==> src/rtl/pb_press_decoder.sv <==
`default_nettype none
// ============================================================================
// Module      : pb_press_decoder
// Description : Push-button front end. Synchronises and debounces an
//               active-low button pin, then classifies each press as short
//               or long. All outputs are registered.
// Ports       : CLK           - rising-edge clock
//               RESET         - asynchronous active-high reset
//               PB_SW         - raw button pin, active-low, asynchronous
//               PB_LEVEL      - debounced button state (1 = pressed)
//               PRESS_PULSE   - 1-clock strobe on debounced press
//               RELEASE_PULSE - 1-clock strobe on debounced release
//               SHORT_PULSE   - 1-clock strobe when a short press is released
//               LONG_PULSE    - 1-clock strobe when a press becomes long
//               HOLD          - high while a long press is still held
//               PRESS_COUNT   - modulo-256 count of debounced presses
// Revision    : 1.0 - initial release
// ============================================================================
module pb_press_decoder #(
    parameter int DEB_CYCLES  = 500000,
    parameter int LONG_CYCLES = 50000000
) (
    input  logic       CLK,
    input  logic       RESET,
    input  logic       PB_SW,
    output logic       PB_LEVEL,
    output logic       PRESS_PULSE,
    output logic       RELEASE_PULSE,
    output logic       SHORT_PULSE,
    output logic       LONG_PULSE,
    output logic       HOLD,
    output logic [7:0] PRESS_COUNT
);

    localparam logic [23:0] c_DEB_LAST = 24'(DEB_CYCLES - 1);
    // The hold counter is compared one step early so that LONG_PULSE lands on
    // the same edge at which the counter itself becomes LONG_CYCLES-1.
    localparam logic [27:0] c_HOLD_PRE = 28'(LONG_CYCLES - 2);

    typedef enum logic [1:0] {
        ST_IDLE      = 2'd0,
        ST_PRESSED   = 2'd1,
        ST_LONG_HELD = 2'd2
    } state_t;

    logic        sync1_q;
    logic        sync2_q;
    logic [23:0] deb_cnt_q;
    logic [23:0] deb_cnt_d;
    logic        level_q;
    logic        level_d;
    logic        w_sync_pb;
    logic        w_differ;
    logic        w_accept;
    logic        w_press_acc;
    logic        w_release_acc;

    state_t      state_q;
    logic [27:0] hold_cnt_q;
    logic        press_q;
    logic        release_q;
    logic        short_q;
    logic        long_q;
    logic        hold_q;
    logic [7:0]  count_q;

    // Two-flop synchroniser; resets to the released (high) pin level.
    always_ff @(posedge CLK or posedge RESET) begin
        if (RESET) begin
            sync1_q <= 1'b1;
            sync2_q <= 1'b1;
        end else begin
            sync1_q <= PB_SW;
            sync2_q <= sync1_q;
        end
    end

    assign w_sync_pb = ~sync2_q;

    // Debounce: the counter only advances while the synchronised sample
    // disagrees with the accepted level, so any agreement restarts the wait.
    always_comb begin
        w_differ      = w_sync_pb ^ level_q;
        w_accept      = w_differ && (deb_cnt_q == c_DEB_LAST);
        deb_cnt_d     = (!w_differ || w_accept) ? 24'd0 : deb_cnt_q + 24'd1;
        level_d       = level_q ^ w_accept;
        w_press_acc   = w_accept && !level_q;
        w_release_acc = w_accept && level_q;
    end

    always_ff @(posedge CLK or posedge RESET) begin
        if (RESET) begin
            deb_cnt_q <= 24'd0;
            level_q   <= 1'b0;
        end else begin
            deb_cnt_q <= deb_cnt_d;
            level_q   <= level_d;
        end
    end

    // Press classifier. A release checked ahead of the long threshold means
    // release wins when both happen on the same clock.
    always_ff @(posedge CLK or posedge RESET) begin
        if (RESET) begin
            state_q    <= ST_IDLE;
            hold_cnt_q <= 28'd0;
            press_q    <= 1'b0;
            release_q  <= 1'b0;
            short_q    <= 1'b0;
            long_q     <= 1'b0;
            hold_q     <= 1'b0;
            count_q    <= 8'd0;
        end else begin
            press_q   <= 1'b0;
            release_q <= 1'b0;
            short_q   <= 1'b0;
            long_q    <= 1'b0;
            case (state_q)
                ST_IDLE: begin
                    if (w_press_acc) begin
                        state_q    <= ST_PRESSED;
                        press_q    <= 1'b1;
                        hold_cnt_q <= 28'd0;
                        count_q    <= count_q + 8'd1;
                    end
                end
                ST_PRESSED: begin
                    if (w_release_acc) begin
                        state_q   <= ST_IDLE;
                        release_q <= 1'b1;
                        short_q   <= 1'b1;
                    end else if (hold_cnt_q == c_HOLD_PRE) begin
                        state_q    <= ST_LONG_HELD;
                        long_q     <= 1'b1;
                        hold_q     <= 1'b1;
                        hold_cnt_q <= hold_cnt_q + 28'd1;
                    end else begin
                        hold_cnt_q <= hold_cnt_q + 28'd1;
                    end
                end
                ST_LONG_HELD: begin
                    if (w_release_acc) begin
                        state_q   <= ST_IDLE;
                        release_q <= 1'b1;
                        hold_q    <= 1'b0;
                    end
                end
                default: begin
                    state_q <= ST_IDLE;
                    hold_q  <= 1'b0;
                end
            endcase
        end
    end

    assign PB_LEVEL      = level_q;
    assign PRESS_PULSE   = press_q;
    assign RELEASE_PULSE = release_q;
    assign SHORT_PULSE   = short_q;
    assign LONG_PULSE    = long_q;
    assign HOLD          = hold_q;
    assign PRESS_COUNT   = count_q;

endmodule
`default_nettype wire

==> config.mk <==
export PLATFORM = ihp-sg13g2
export DESIGN_NAME = pb_press_decoder
export DESIGN_NICKNAME = d
export VERILOG_FILES = /design/src/rtl/pb_press_decoder.sv
export SDC_FILE = /design/constraint.sdc
export NUM_CORES = 1
export LEC_CHECK = 0
export BUFFER_PORTS_ARGS = -buffer_cell sg13g2_buf_2
export CAP_MARGIN = 10
export CORE_ASPECT_RATIO = 2
export CORE_UTILIZATION = 54
export CTS_CLUSTER_DIAMETER = 30
export DETAILED_ROUTE_END_ITERATION = 7
export PLACE_DENSITY = 0.77
export SKIP_CTS_REPAIR_TIMING = 1
export SLEW_MARGIN = 20
export SYNTH_ARGS = -nofsm -noshare
export SYNTH_HDL_FRONTEND = slang
export SYNTH_SLANG_ARGS = --single-unit
==> constraint.sdc <==
create_clock -name CLK -period 1.5 [get_ports CLK]
set_input_delay 0 -clock CLK [delete_from_list [all_inputs] [get_ports CLK]]
set_output_delay 0 -clock CLK [all_outputs]
set_load 0.02 [all_outputs]
==> metrics.md, run 1 <==
| Metric | Value |
|---|---|
| Outcome | `finished with violations` |
| Slowest stage delay, CP | `0.25 ns` |
| Cell variety after synth | `30` |
| IO Count | `17` |
| Synthesized cell area | `approximately 0.0062 mm^2` |
| H-Tree Depth | `4` |
| Yosys reg bits | `70` |
| Slew HR | `91.04%` |
| VDD IR max | `5.355 mV` |
| First-pass GRT wire length | `17.06 mm` |
| TAP cells | `0` |
| Worst skew pair latency | `0.29 ns` |
| Area share of the largest cell type after synthesis | `around 55%` |
| TNS Setup | `0 ns` |
| Failing checks | `fanout limit` |
| Crit path time final | `1.414 ns` |
| Initial antenna violation count | `0` |
| Arr. time, crit path | `roughly 1.6 ns` |
| Most common cell after layout, fill and taps aside | `dfrbpq_1` |
| Routed Antenna Nets | `0` |
| Yosys warns | `1` |
| Largest cells by area after synthesis | `dfrbpq_1 55%, nor2_1 5.6%, xnor2_1 5.3%, xor2_1 4.2%, nand4_1 3.8%` |
| Syn_area_per_cell | `18.15 um^2` |
| Placer Congestion | `roughly 0.44` |
| Crit path kind | `reg -> reg` |
| Final Non-Filler Cells | `433` |
| Floorplan row count | `39` |
| Pwr/cell area | `637.4 mW/mm^2` |
| Worst-path clk slew | `0.03 ns` |
| Worst Max-Slew Pin Slew | `0.2247 ns` |
| Sequential share of the synthesized area | `54.93%` |
| Max Cap Violations | `0` |
| Vias in the first global route | `between 2,000 and 3,000` |
| Total number of vias | `about 2,800` |
| P_leak | `0.2735 uW` |
| Core ar. | `0.01111 mm^2` |
| Worst hold path class | `in -> async` |
| CTS root buf | `buf_8` |
| Num CTS Buffers | `17` |
| Die W | `111.0 um` |
| Routed length per placed instance | `~24 um` |
| Drt pass-1 iters | `4` |
| Worst R2R Path Depth | `8` |
| Area grow syn2layout | `21.65%` |
| Cell count after synthesis | `344` |
| Final Hold Vio Count | `0` |
| Post-synth top area cell | `dfrbpq_1` |
| Critical path launch point type | `flip-flop` |
| Cell Count Post-Placement | `between 300 and 400` |
| GRT Total Usage | `7.538%` |
| Most frequent cells in the layout | `68 x dfrbpq_1, 48 x nor2_1, 43 x buf_1, 27 x buf_2` |
| CP max stage cell | `or4_1` |
| Max frequency | `just over 700 MHz` |
| CTS tree | `done` |
| Layout Nets | `428` |
| DRC Markers | `0` |
| Worst Setup End Kind | `flip-flop` |
| Clock net sink count | `70` |
| Post-DP HPWL | `7.640 mm` |
| Filler instances | `500` |
| Final Max Tran Viols | `0` |
| Routed WL | `10.61 mm` |
| Largest net degree at the start of global routing | `17` |
| # setup viols final | `0` |
| PortBufs | `16` |
| Period Utilization, post-route | `between 90% and 100%` |
| Die H | `187.1 um` |
| Fraction of layout cells with a size suffix above 1 | `14.55%` |
| First-iteration detailed-routing DRC count | `195` |
| Total grt overflow | `0` |
| Syn Nets | `347` |
| CP required | `about 1.7 ns` |
| Clk_skew | `0.008990 ns` |
| CP max FO | `8` |
| Drt via density | `6.393` |
| CP cell instances | `or4_1 -> nor2_1 -> buf_1 -> nand4_1 -> nor4_1 -> buf_2 -> buf_2 -> nor2_1` |
| Area after DPL | `0.006595 mm^2` |
| Total die area | `0.02077 mm^2` |
| Worst-case clock buffer depth | `2` |
| Initial Util | `a little under three fifths` |
| N_diodes | `0` |
| Max-fanout violation count | `1` |
| Fin area | `0.007595 mm^2` |
registers in the layout (all words and copies together) (netlist names):
name and flops:
state_q 2, deb_cnt_q 24, sync1_q 1, PRESS_PULSE 1, sync2_q 1, PB_LEVEL 1
SHORT_PULSE 1, RELEASE_PULSE 1, PRESS_COUNT 8, hold_cnt_q 28, LONG_PULSE 1, HOLD 1
critical path: cells and delay by family, from the launching register on:
family | cells | cell delay (ns)
simple gates | 5 | 0.67
flops | 1 | 0.20
buf+inv | 3 | 0.42
path summary, 6_finish.rpt:
kind                                   to         start  slack [ns]
setup reg to reg           hold_cnt_q[11]  deb_cnt_q[7]        0.09
max in group asynchronous    deb_cnt_q[7]         RESET        0.93
hold / removal              hold_cnt_q[4]         RESET        0.05
hold reg to reg                   sync2_q       sync1_q        0.20
setup / recovery           hold_cnt_q[11]  deb_cnt_q[7]        0.09
min in group CLK                  sync1_q         PB_SW        0.18
kinds of logic (layout without fill, tap and decap cells):
group,after synthesis,after routing,share of synthesized area [%]
AND/OR/NAND/NOR,170,170,26.16
XOR/XNOR,41,41,9.532
buffers and inverters,27,116,3.226
flip-flops,70,70,54.93
multiplexers,5,5,1.453
AO/OA/AOI/OAI,31,31,4.708
cells in the mapped netlist:
| master | n |
|---|---|
| nor4_2 | 4 |
| nand3b_1 | 3 |
| nand3_1 | 20 |
| nand4_1 | 22 |
| a21o_1 | 2 |
| buf_8 | 1 |
| and3_1 | 2 |
| xor2_1 | 18 |
| mux2_1 | 5 |
| nor4_1 | 9 |
| nor2_1 | 48 |
| a21oi_2 | 1 |
| nand2b_1 | 5 |
| nor3_1 | 6 |
| buf_2 | 3 |
| buf_1 | 9 |
| or2_2 | 1 |
| nand2_1 | 17 |
| nor2b_1 | 5 |
| or3_1 | 9 |
| a21oi_1 | 12 |
| and4_1 | 6 |
| buf_4 | 1 |
| or2_1 | 2 |
| or4_1 | 3 |
| xnor2_1 | 23 |
| dfrbpq_1 | 70 |
| and2_1 | 8 |
| o21ai_1 | 16 |
| inv_1 | 13 |
cell type report:
| cell class | count | area (um^2) | share of cell area, % |
|---|---|---|---|
| Clock buffer | 17 | 749.3 | 9.866 |
| Multi-Input combinational cell | 247 | 2642 | 34.78 |
| Inverter | 13 | 70.76 | 0.9317 |
| Timing Repair Buffer | 76 | 645.9 | 8.505 |
| Sequential cell | 70 | 3433 | 45.20 |
| Clock inverter | 10 | 54.43 | 0.7167 |
metrics by stage:
| step | hold slack [ns] | setup slack, ns | total power [uW] | util (%) |
|---|---|---|---|---|
| after global placement | 0.1093 | -0.05724 | 2608 | 59.37 |
| after CTS | -0.1882 | -0.1011 | 4863 | 66.60 |
| after floorplan | 0.05084 | 0.07109 | 2594 | - |
| after detailed placement | 0.1197 | -0.06977 | 2609 | 59.37 |
| after global routing | 0.06599 | -0.003380 | 4957 | 68.37 |
| final | 0.04709 | 0.08575 | 4841 | 68.37 |
metal layers:
| metal | share of wire, % | routed length (um) | vias to the layer above | track usage (%) |
|---|---|---|---|---|
| Metal1 | - | - | 1425 | - |
| Metal2 | 65 | 6850 | 1251 | 24.66 |
| Metal3 | 30 | 3131 | 92 | 7.859 |
| Metal4 | 5.9 | 625 | 0 | 0 |
| Metal5 | 0 | 0 | - | 0 |
power by group:
| group | total, uW | switching, uW | internal (uW) |
|---|---|---|---|
| logic | 47.5 | 33.9 | 13.6 |
| clock network | 2250 | 640 | 1610 |
| registers | 2540 | 6.43 | 2530 |
| total | 4840 | 680 | 4160 |
Power figures use the tool's default switching activity.
==> inputs of run 2 (changes only) <==
--- a/config.mk
+++ b/config.mk
@@ -5,6 +5,7 @@
 export SDC_FILE = /design/constraint.sdc
 export NUM_CORES = 1
 export LEC_CHECK = 0
+export ABC_AREA = 1
 export BUFFER_PORTS_ARGS = -buffer_cell sg13g2_buf_2
 export CAP_MARGIN = 10
 export CORE_ASPECT_RATIO = 2
==> run 2 against run 1 <==
Net effect:
- utilization increased by 10 points
- critical path type unchanged
- via count increased by 32%
- the run ends with fanout limit, setup timing unresolved
- routed wire length is 32% higher
- clock power barely moved
- global-route usage rose by 1.1 points
==> metrics.md, run 2 <==
| Metric | Value |
|---|---|
| Num CTS Buffers | `17 (unchanged)` |
| Outcome | `finished with violations` |
| Most frequent cells in the layout | `117 x buf_1, 66 x inv_1, 63 x dfrbpq_1, 47 x nor2_1, 36 x buf_2` |
| Worst skew pair latency | `0.30 ns (about the same)` |
| Routed WL | `14.03 mm (+32%)` |
| Pwr/cell area | `555.3 mW/mm^2 (-13%)` |
| PortBufs | `16 (unchanged)` |
| Final WS setup | `-0.3315 ns (-0.4173 ns)` |
| CP required | `1.67 ns (about the same)` |
| Largest cells by area after synthesis | `dfrbpq_1 55%, nor2_1 7.3%, nor3_1 6.0%, inv_1 5.7%, nand2_1 4.2%` |
| Post-DP HPWL | `9.496 mm (+24%)` |
| N_diodes | `0 (unchanged)` |
| Layout Nets | `581 (+36%)` |
| Sequential share of the synthesized area | `55.44% (+0.52 points)` |
| Crit path time final | `1.832 ns (+0.4173 ns)` |
| Most frequent cell after synthesis | `dfrbpq_1` |
| Final Max Tran Viols | `0 (unchanged)` |
| P_leak | `0.2206 uW (-19%)` |
| Top reg by flops | `hold_cnt_q` |
| Worst hold path class | `in -> async` |
| CTS tree | `done` |
| Core ar. | `0.01111 mm^2 (unchanged)` |
| Die H | `186.4 um (-0.38%)` |
| Post-synth top area cell | `dfrbpq_1` |
| Die W | `110.7 um (-0.32%)` |
| IO Count | `17 (unchanged)` |
| Post-synth top cells | `70 x dfrbpq_1, 65 x inv_1, 62 x nor2_1` |
| Vias in the first global route | `3,049 (+17%)` |
| Syn_area_per_cell | `15.54 um^2 (-14%)` |
| Max-fanout violation count | `1 (unchanged)` |
| Worst-path clk slew | `0.03 ns (about the same)` |
| TAP cells | `0 (unchanged)` |
| Clk_skew | `0.01084 ns (+0.001851 ns)` |
| Period Utilization, post-route | `122.1% (+28 points)` |
| VDD IR max | `20.64 mV (+290%)` |
| Syn Nets | `401 (+16%)` |
| Max frequency | `546.0 MHz (-23%)` |
| Area after DPL | `0.007205 mm^2 (+9.2%)` |
| Critical path launch point type | `flip-flop` |
| First-iteration detailed-routing DRC count | `323 (+66%)` |
| Placer Congestion | `0.4695 (+7.8%)` |
| Yosys warns | `1 (unchanged)` |
| Area grow syn2layout | `41.60%` |
| TNS Setup | `-4.892 ns (-4.892 ns)` |
| H-Tree Depth | `4 (unchanged)` |
| Total number of vias | `3,647 (+32%)` |
| Initial antenna violation count | `0 (unchanged)` |
| Fin area | `0.008758 mm^2 (+15%)` |
| Synthesized cell area | `0.006185 mm^2 (-0.93%)` |
| Area share of the largest cell type after synthesis | `55.44% (+0.52 points)` |
| Slew HR | `88.93% (-2.1 points)` |
| GRT Total Usage | `8.651% (+1.1 points)` |
| CTS root buf | `buf_8` |
| Drt pass-1 iters | `4 (unchanged)` |
| Crit path kind | `reg -> reg` |
| Largest net degree at the start of global routing | `17 (unchanged)` |
| Fraction of layout cells with a size suffix above 1 | `27.13% (+13 points)` |
| RSZ-0062 raised after global routing | `yes` |
| Predominant post-synthesis flop cell | `dfrbpq_1` |
| Routed Antenna Nets | `0 (unchanged)` |
| Total die area | `0.02062 mm^2 (-0.70%)` |
| Worst Max-Slew Pin Slew | `0.2776 ns (+0.05289 ns)` |
| Worst Setup End Kind | `flip-flop` |
| First-pass GRT wire length | `19.23 mm (+13%)` |
| Cell variety after synth | `24 (-20%)` |
| Max Cap Violations | `0 (unchanged)` |
| Floorplan row count | `39 (unchanged)` |
| Initial Util | `55.68% (-0.52 points)` |
| # setup viols final | `38 (+38)` |
| Drt via density | `6.224 (-2.6%)` |
| Final Hold Vio Count | `0 (unchanged)` |
| Arr. time, crit path | `2.00 ns (+0.42 ns)` |
| Worst-case clock buffer depth | `2 (unchanged)` |
| Clock net sink count | `70 (unchanged)` |
| Cell count after synthesis | `398 (+16%)` |
| CP max FO | `3 (-5)` |
| Most common cell after layout, fill and taps aside | `buf_1` |
| Max FFs per register | `28 (unchanged)` |
| DRC Markers | `0 (unchanged)` |
| Total grt overflow | `0 (unchanged)` |
| Yosys reg bits | `70 (unchanged)` |
| Final Non-Filler Cells | `586 (+35%)` |
| Failing checks | `fanout limit, setup timing` |
| Cell Count Post-Placement | `525 (+35%)` |
| Routed length per placed instance | `23.94 um (-2.3%)` |
==> run 2: cell count changes in the layout (fill, tap and decap cells not counted), moves of 11 or more <==
cell,delta
inv_1,+43
xor2_1,-16
nor2_2,+21
xnor2_1,-16
nor3_2,+24
nand4_1,-11
nor3_1,+17
buf_1,+74
nand2_2,+18
==> run 2: through the flow <==
stage	power, uW	hold WS [ns]	utilization, %	setup WS (ns)
2_1_floorplan	2590	0.05084	-	-0.09276
3_3_place_gp	2613	0.1098	64.85	-0.09369
3_5_place_dp	2615	0.1158	64.85	-0.1575
4_1_cts	4880	-0.1835	72.09	-0.1731
5_1_grt	4969	0.07205	78.83	-0.4403
6_report	4863	0.07230	78.83	-0.3315
==> run 2: power by group <==
group,internal (uW),total (uW),switching (uW)
clock,1610,2260,650
combinational,20.4,62.9,42.4
sequential,2530,2540,2.62
total,4170,4860,695
==> run 2: metal layers <==
layer   share of wire, %  vias up  track usage [%]  routed length [um]
Metal5                 0        -                0                   0
Metal4                13        2           0.7315                1844
Metal3                29      275            8.996                4079
Metal2                58     1629            27.61                8106
Metal1                 -     1741                -                   -
==> run 2: final timing paths <==
path,startpoint,end,slack (ns),cells after the start
min reg2reg,sync1_q,sync2_q,0.21,0
max,hold_cnt_q[1],hold_cnt_q[26],-0.33,16
max reg2reg,hold_cnt_q[1],hold_cnt_q[26],-0.33,16
max in group asynchronous,RESET,deb_cnt_q[15],0.99,4
min in group CLK,PB_SW,sync1_q,0.18,3
min,RESET,hold_cnt_q[9],0.07,2
==> run 2: area by class of cell <==
class                   instances  area [um^2]
clock inverters                10        54.43
inverters                      66        406.4
flip-flops and latches         70         3442
multi-input cells             260         2711
fillers                       416         2351
repair buffers                163         1395
clock buffers                  17        749.3
==> run 2: critical path: stages, from the launching register on <==
cell,delay [ns]
dfrbpq_2,0.19
nand2_2,0.07
nor2_2,0.09
nand2_2,0.08
nor2_2,0.10
inv_2,0.06
nor3_2,0.14
nand3_1,0.19
nor2_2,0.12
nand2_2,0.07
nor2_2,0.09
nand2_2,0.08
nor3_2,0.11
buf_2,0.11
and2_2,0.11
nor2_2,0.03
nor2_1,0.05
==> run 2: logic make-up (layout without fill, tap and decap cells) <==
family          count (synthesis)  count (layout)  share of synthesized area, %
simple gates                  221             221                         31.68
flops                          70              70                         55.44
buf+inv                        68             256                         6.072
compound gates                 30              30                         4.693
xor+xnor                        9               9                         2.112
